===== src/rtl/sim_uart_ctrl_if.sv =====
// Console controller bus bundle.
// Groups the two TX requester handshakes, the simulator character output,
// the RX poll request/response and the simulator input-poll handshake,
// plus the TX FIFO occupancy report.
//   master: requester/simulator side (drives valids, chars, rx_req, uart_in_ch)
//   slave : sim_uart_ctrl side (drives readys, uart_out_*, rx_*, uart_in_valid, fifo_count)
interface sim_uart_ctrl_if #(
  parameter int FIFO_DEPTH = 8
);
  localparam int CW = $clog2(FIFO_DEPTH) + 1;

  logic          req0_valid;
  logic [7:0]    req0_ch;
  logic          req0_ready;
  logic          req1_valid;
  logic [7:0]    req1_ch;
  logic          req1_ready;
  logic          uart_out_valid;
  logic [7:0]    uart_out_ch;
  logic          rx_req;
  logic          rx_valid;
  logic [7:0]    rx_ch;
  logic          uart_in_valid;
  logic [7:0]    uart_in_ch;
  logic [CW-1:0] fifo_count;

  modport master (
    output req0_valid, req0_ch, req1_valid, req1_ch, rx_req, uart_in_ch,
    input  req0_ready, req1_ready, uart_out_valid, uart_out_ch,
           rx_valid, rx_ch, uart_in_valid, fifo_count
  );

  modport slave (
    input  req0_valid, req0_ch, req1_valid, req1_ch, rx_req, uart_in_ch,
    output req0_ready, req1_ready, uart_out_valid, uart_out_ch,
           rx_valid, rx_ch, uart_in_valid, fifo_count
  );
endinterface


===== src/rtl/sim_uart_ctrl.sv =====
// Simulation console controller.
// Shares the simulator character output between two TX requesters
// (round-robin on contention), buffers accepted chars in a FIFO and drains
// them at most once every TX_GAP cycles. Independently sequences one-shot
// console input polls (IDLE -> POLL -> RESP) and returns the polled char.
// Ports:
//   clock - sole clock, rising edge
//   reset - synchronous, active high
//   io    - sim_uart_ctrl_if slave: req0/req1 handshakes, uart_out_*,
//           rx_req/rx_valid/rx_ch, uart_in_valid/uart_in_ch, fifo_count
module sim_uart_ctrl #(
  parameter int FIFO_DEPTH = 8,
  parameter int TX_GAP     = 1
) (
  input logic           clock,
  input logic           reset,
  sim_uart_ctrl_if.slave io
);
  localparam int AW = $clog2(FIFO_DEPTH);
  localparam int CW = AW + 1;
  localparam int GW = (TX_GAP > 1) ? $clog2(TX_GAP) : 1;
  localparam logic [GW-1:0] GAP_LOAD = GW'(TX_GAP - 1);
  localparam logic [CW-1:0] DEPTH_C  = CW'(FIFO_DEPTH);

  // ---------------- TX arbitration + FIFO ----------------
  logic [7:0]    mem [FIFO_DEPTH];
  logic [AW-1:0] wr_ptr, rd_ptr;
  logic [CW-1:0] count;
  logic [GW-1:0] gap;
  logic          rr;          // requester favoured when both are valid
  logic          out_valid;
  logic [7:0]    out_ch;

  logic          full, gnt0, gnt1, push, pop;
  logic [7:0]    push_ch;

  always_comb begin
    // full comes from the registered count only: a same-cycle pop does not
    // free a slot for the requester.
    full    = (count == DEPTH_C);
    gnt0    = io.req0_valid & ~full & (~io.req1_valid | ~rr);
    gnt1    = io.req1_valid & ~full & (~io.req0_valid |  rr);
    push    = gnt0 | gnt1;
    push_ch = gnt0 ? io.req0_ch : io.req1_ch;
    pop     = (count != '0) && (gap == '0);
  end

  // Storage has no reset; reset empties the FIFO through the pointers/count.
  always_ff @(posedge clock) begin
    if (push) mem[wr_ptr] <= push_ch;
  end

  always_ff @(posedge clock) begin
    if (reset) begin
      wr_ptr    <= '0;
      rd_ptr    <= '0;
      count     <= '0;
      gap       <= '0;
      rr        <= 1'b0;
      out_valid <= 1'b0;
      out_ch    <= 8'h00;
    end else begin
      if (push) wr_ptr <= wr_ptr + AW'(1);
      if (pop)  rd_ptr <= rd_ptr + AW'(1);
      case ({push, pop})
        2'b10:   count <= count + CW'(1);
        2'b01:   count <= count - CW'(1);
        default: count <= count;
      endcase
      if (pop)             gap <= GAP_LOAD;
      else if (gap != '0)  gap <= gap - GW'(1);
      if (gnt0)      rr <= 1'b1;
      else if (gnt1) rr <= 1'b0;
      out_valid <= pop;
      out_ch    <= pop ? mem[rd_ptr] : 8'h00;
    end
  end

  assign io.req0_ready     = gnt0;
  assign io.req1_ready     = gnt1;
  assign io.uart_out_valid = out_valid;
  assign io.uart_out_ch    = out_ch;
  assign io.fifo_count     = count;

  // ---------------- RX poll sequencer ----------------
  typedef enum logic [1:0] {RX_IDLE, RX_POLL, RX_RESP} rx_state_t;
  rx_state_t  rx_state, rx_next;
  logic [7:0] rx_cap;
  logic       poll, resp;

  always_ff @(posedge clock) begin
    if (reset) begin
      rx_state <= RX_IDLE;
      rx_cap   <= 8'h00;
    end else begin
      rx_state <= rx_next;
      // simulator reply is only valid alongside the poll strobe
      if (rx_state == RX_POLL) rx_cap <= io.uart_in_ch;
    end
  end

  always_comb begin
    rx_next = rx_state;
    poll    = 1'b0;
    resp    = 1'b0;
    case (rx_state)
      RX_IDLE: if (io.rx_req) rx_next = RX_POLL;
      RX_POLL: begin
        poll    = 1'b1;
        rx_next = RX_RESP;
      end
      RX_RESP: begin
        resp    = 1'b1;
        rx_next = RX_IDLE;
      end
      default: rx_next = RX_IDLE;
    endcase
  end

  assign io.uart_in_valid = poll;
  assign io.rx_valid      = resp;
  assign io.rx_ch         = resp ? rx_cap : 8'h00;
endmodule

===== src/flat_wrapper.sv =====
// flat-port wrapper written by rule: the top's interface ports become plain ports
module sim_uart_ctrl_flat 
#(
  parameter int FIFO_DEPTH = 8,
  parameter int TX_GAP     = 1
)
  (clock, reset, io_req0_valid, io_req0_ch, io_req1_valid, io_req1_ch, io_rx_req, io_uart_in_ch, io_req0_ready, io_req1_ready, io_uart_out_valid, io_uart_out_ch, io_rx_valid, io_rx_ch, io_uart_in_valid, io_fifo_count);
  sim_uart_ctrl_if #(.FIFO_DEPTH(FIFO_DEPTH)) io_i ();
  input logic clock;
  input logic reset;
  input wire logic [$bits(io_i.req0_valid)-1:0] io_req0_valid;
  input wire logic [$bits(io_i.req0_ch)-1:0] io_req0_ch;
  input wire logic [$bits(io_i.req1_valid)-1:0] io_req1_valid;
  input wire logic [$bits(io_i.req1_ch)-1:0] io_req1_ch;
  input wire logic [$bits(io_i.rx_req)-1:0] io_rx_req;
  input wire logic [$bits(io_i.uart_in_ch)-1:0] io_uart_in_ch;
  output wire logic [$bits(io_i.req0_ready)-1:0] io_req0_ready;
  output wire logic [$bits(io_i.req1_ready)-1:0] io_req1_ready;
  output wire logic [$bits(io_i.uart_out_valid)-1:0] io_uart_out_valid;
  output wire logic [$bits(io_i.uart_out_ch)-1:0] io_uart_out_ch;
  output wire logic [$bits(io_i.rx_valid)-1:0] io_rx_valid;
  output wire logic [$bits(io_i.rx_ch)-1:0] io_rx_ch;
  output wire logic [$bits(io_i.uart_in_valid)-1:0] io_uart_in_valid;
  output wire logic [$bits(io_i.fifo_count)-1:0] io_fifo_count;
  assign io_i.req0_valid = io_req0_valid;
  assign io_i.req0_ch = io_req0_ch;
  assign io_i.req1_valid = io_req1_valid;
  assign io_i.req1_ch = io_req1_ch;
  assign io_i.rx_req = io_rx_req;
  assign io_i.uart_in_ch = io_uart_in_ch;
  assign io_req0_ready = io_i.req0_ready;
  assign io_req1_ready = io_i.req1_ready;
  assign io_uart_out_valid = io_i.uart_out_valid;
  assign io_uart_out_ch = io_i.uart_out_ch;
  assign io_rx_valid = io_i.rx_valid;
  assign io_rx_ch = io_i.rx_ch;
  assign io_uart_in_valid = io_i.uart_in_valid;
  assign io_fifo_count = io_i.fifo_count;
  sim_uart_ctrl #(.FIFO_DEPTH(FIFO_DEPTH), .TX_GAP(TX_GAP)) u_core (.clock(clock), .reset(reset), .io(io_i));
endmodule

===== config.mk =====
export PLATFORM = asap7
export DESIGN_NAME = sim_uart_ctrl_flat
export DESIGN_NICKNAME = d
export VERILOG_FILES = /design/src/rtl/sim_uart_ctrl_if.sv /design/src/rtl/sim_uart_ctrl.sv /design/src/flat_wrapper.sv
export SDC_FILE = /design/constraint.sdc
export NUM_CORES = 1
export LEC_CHECK = 0
export CAP_MARGIN = 5
export CORE_MARGIN = 1.2
export CORE_UTILIZATION = 60
export CORNER = WC
export CTS_CLUSTER_DIAMETER = 30
export DETAILED_ROUTE_END_ITERATION = 7
export DONT_BUFFER_PORTS = 1
export GPL_TIMING_DRIVEN = 0
export PLACE_DENSITY = 0.78
export SYNTH_ARGS = -nofsm -noshare
export SYNTH_HDL_FRONTEND = slang
export SYNTH_SLANG_ARGS = --single-unit

===== constraint.sdc =====
# times in ps, capacitances in fF
create_clock -name clock -period 620 [get_ports clock]
set_input_delay 124 -clock clock [delete_from_list [all_inputs] [get_ports clock]]
set_output_delay 124 -clock clock [all_outputs]
set_load 3 [all_outputs]

==> flow_summary.json <==
{
  "cts.htree.levels": 3,
  "gr-usage-m3_pct": 18.1,
  "nFillCells": 566,
  "top_usage_layer": "M2",
  "ys_seq_area_share_pct": 42.5,
  "avgRoutedWirePerCell_um": 1.98,
  "syn_avg_cell_area_um2": 0.128,
  "clockRootBuffer": "BUFx2",
  "seq_area_um2": 27.7,
  "area_growth_pct": 7.05,
  "cp_max_fo": 10,
  "finalWeightedCongestion": 0.603,
  "vias": 4167,
  "detail-route-antenna-nets": 0,
  "cts_buffers": 9,
  "grt_overflow": 0,
  "grt_pass1_wl_um": 1900,
  "cp-start-kind": "register",
  "cp_common_cell": "OA211x2",
  "maxCapViolCount": 0,
  "wl_um": 1190,
  "antenna_cells": 0,
  "cpMaxStageDelayCell": "DFFHQNx1",
  "row_count": 38,
  "hpwl_um": 865,
  "hold_violations": 0,
  "pin_count": 54,
  "final_common_cell": "NAND2x1",
  "yosysUniqueCellTypes": 32,
  "final_cell_mix": "NAND2x1, DFFHQNx1, OA21x2",
  "yosys_warnings": 1,
  "crit_chain": "AND3x2 -> AO21x2 -> BUFx4f -> OA211x2 -> BUFx2 -> FAx1 -> OA211x2 -> AOI22x1 -> XNOR2x2 -> AND2x2",
  "grt_pass1_vias": 3943,
  "setup_tns_ps": 0,
  "rsz0062_at_grt": "no",
  "core_um2": 106,
  "die_w_um": 12.8,
  "postPlaceCellArea_um2": 67.4,
  "slowest_delay_ps": 121,
  "ir_worst_vdd_v": 0.00390,
  "m2_usage_pct": 20.4,
  "ys_ff_latch": 95,
  "start_util_pct": 61.3,
  "crit_buf_inv": 2,
  "multi_input_area_um2": 30.7,
  "min_period_ps": 570,
  "skew_ps": 11.8,
  "outcome": "finished clean",
  "clock-sinks": 95,
  "critPathTopFamily": "compound AO/OA/AOI/OAI gates",
  "synth_nets": 538,
  "finalSetupViolCount": 0,
  "syn_inst": 508,
  "layout-drive-gt1-share_pct": 37.6,
  "powerDensity_nw_per_um2": 7870,
  "p_leak_nw": 806,
  "worst_ep_required_time_ps": 708,
  "grt_max_degree": 16,
  "first_iter_violations": 105,
  "max_slew.worst_pin.slew_ps": 131,
  "post-route-drc-count": 0,
  "clk_latency_ps": 107,
  "critPathKind": "reg2reg",
  "cts-resized-gates": 0,
  "die_y_um": 12.8,
  "cts.clk_slew.worst_paths_ps": 73,
  "die_area_um2": 164,
  "grt_util_m4_pct": 2.88,
  "port_buffers": 0,
  "vias_per_cell": 6.91,
  "cp.arrival_ps": 657,
  "worstSetupEndpointType": "register",
  "hold_path_class": "in2reg",
  "cts_buffer_depth": 2,
  "max_clock_freq_mhz": 1760,
  "relSlewSlack_pct": 59.2,
  "fin_crit_sh_pct": 91.9,
  "final_nets": 552,
  "fin_area_um2": 69.8,
  "cts_tree": "built",
  "firstDrtPassIters": 4,
  "grt_usage_pct": 9.14,
  "netlist_area_um2": 65.2,
  "p_total_mw": 0.549,
  "final_max_slew_viol_count": 0
}
synthesized netlist by cell type (all sizes together):
cell	instances	area, um^2
AND4	1	0.102
OR4	7	0.714
TIELO	1	0.0437
AND2	15	1.31
AND3	12	1.06
FA	1	0.204
INV	58	2.60
NAND3	1	0.160
NAND2	108	9.45
AO221	1	0.146
XNOR2	6	0.962
XOR2	1	0.160
OR3	19	1.66
AO21	11	0.977
AOI211	2	0.350
OR2	1	0.0875
OA211	44	5.13
AOI22	1	0.146
BUF	43	4.17
NOR2	12	1.05
AOI21	1	0.117
DFFHQN	95	27.7
OA21	65	6.63
OAI21	2	0.233
flip-flops by register name, indices dropped and copies added (netlist names):
register and count:
u_core.io.fifo_count 4, u_core.rx_cap 8, u_core.io.uart_out_valid 1, u_core.gap 1
u_core.mem 64, u_core.rd_ptr 3, u_core.rx_state 2, u_core.io.uart_out_ch 8
u_core.rr 1, u_core.wr_ptr 3
final cells by class:
cell class | count | share of cell area (%)
Buffer | 43 | 5.98
Clock buffer | 15 | 2.93
Clock inverter | 1 | 0.167
Inverter | 58 | 3.72
Multi-Input combinational cell | 311 | 43.9
Sequential cell | 95 | 39.7
Tap cell | 76 | 3.18
Tie cell | 1 | 0.0627
Timing Repair Buffer | 3 | 0.313
per-layer routing:
| metal | wire length [um] | share of wire (%) |
|---|---|---|
| M2 | 458 | 38 |
| M3 | 588 | 49 |
| M4 | 103 | 8.6 |
| M5 | 43 | 3.6 |
| M6 | 0 | 0 |
| M7 | 0 | 0 |
through the flow:
| stage | cells | hold slack, ps | setup slack, ps | util [%] |
|---|---|---|---|---|
| after detailed placement | 584 | 85.8 | 66.5 | 63.3 |
| after global routing | 603 | 7.72 | 33.1 | 65.6 |
| after global placement | 584 | 85.4 | 69.8 | 63.3 |
| after floorplan | 508 | 83.0 | 93.7 | - |
| after CTS | 602 | 11.0 | 51.6 | 65.5 |
| final | 603 | 20.1 | 50.4 | 65.6 |
timing repair:
action	4_1_cts	5_1_grt
setup buffers	0	0
hold buffers	2	1
hold endpoints to repair	2	1
where the power goes:
group	switching (mW)	internal [mW]
sequential	0.0333	0.216
combinational	0.0897	0.112
clock	0.0481	0.0489
total	0.171	0.377
path summary, 6_finish.rpt:
check / cells after the start / slack, ps / to / startpoint
hold / removal: 2 / 20 / u_core.rr$_SDFFE_PP0P_ / io_req1_valid
hold reg to reg: 1 / 85 / u_core.rx_state[0]$_SDFFE_PP0P_ / u_core.rx_state[0]$_SDFFE_PP0P_
setup / recovery: 10 / 50 / u_core.io.fifo_count[2]$_SDFFE_PP0P_ / u_core.io.fifo_count[1]$_SDFFE_PP0P_
setup reg to reg: 10 / 50 / u_core.io.fifo_count[2]$_SDFFE_PP0P_ / u_core.io.fifo_count[1]$_SDFFE_PP0P_
kinds of logic after synthesis:
group,count (synthesis),share of synthesized area (%)
and+or+nand+nor,176,23.9
AOI/OAI and AO/OA,127,21.1
buffers and inverters,101,10.4
DFF,95,42.5
xor gates and xnor gates,7,1.72
adders and majority gates,1,0.313
other,1,0.0671
Note: power is estimated with default switching activity, not from simulation.
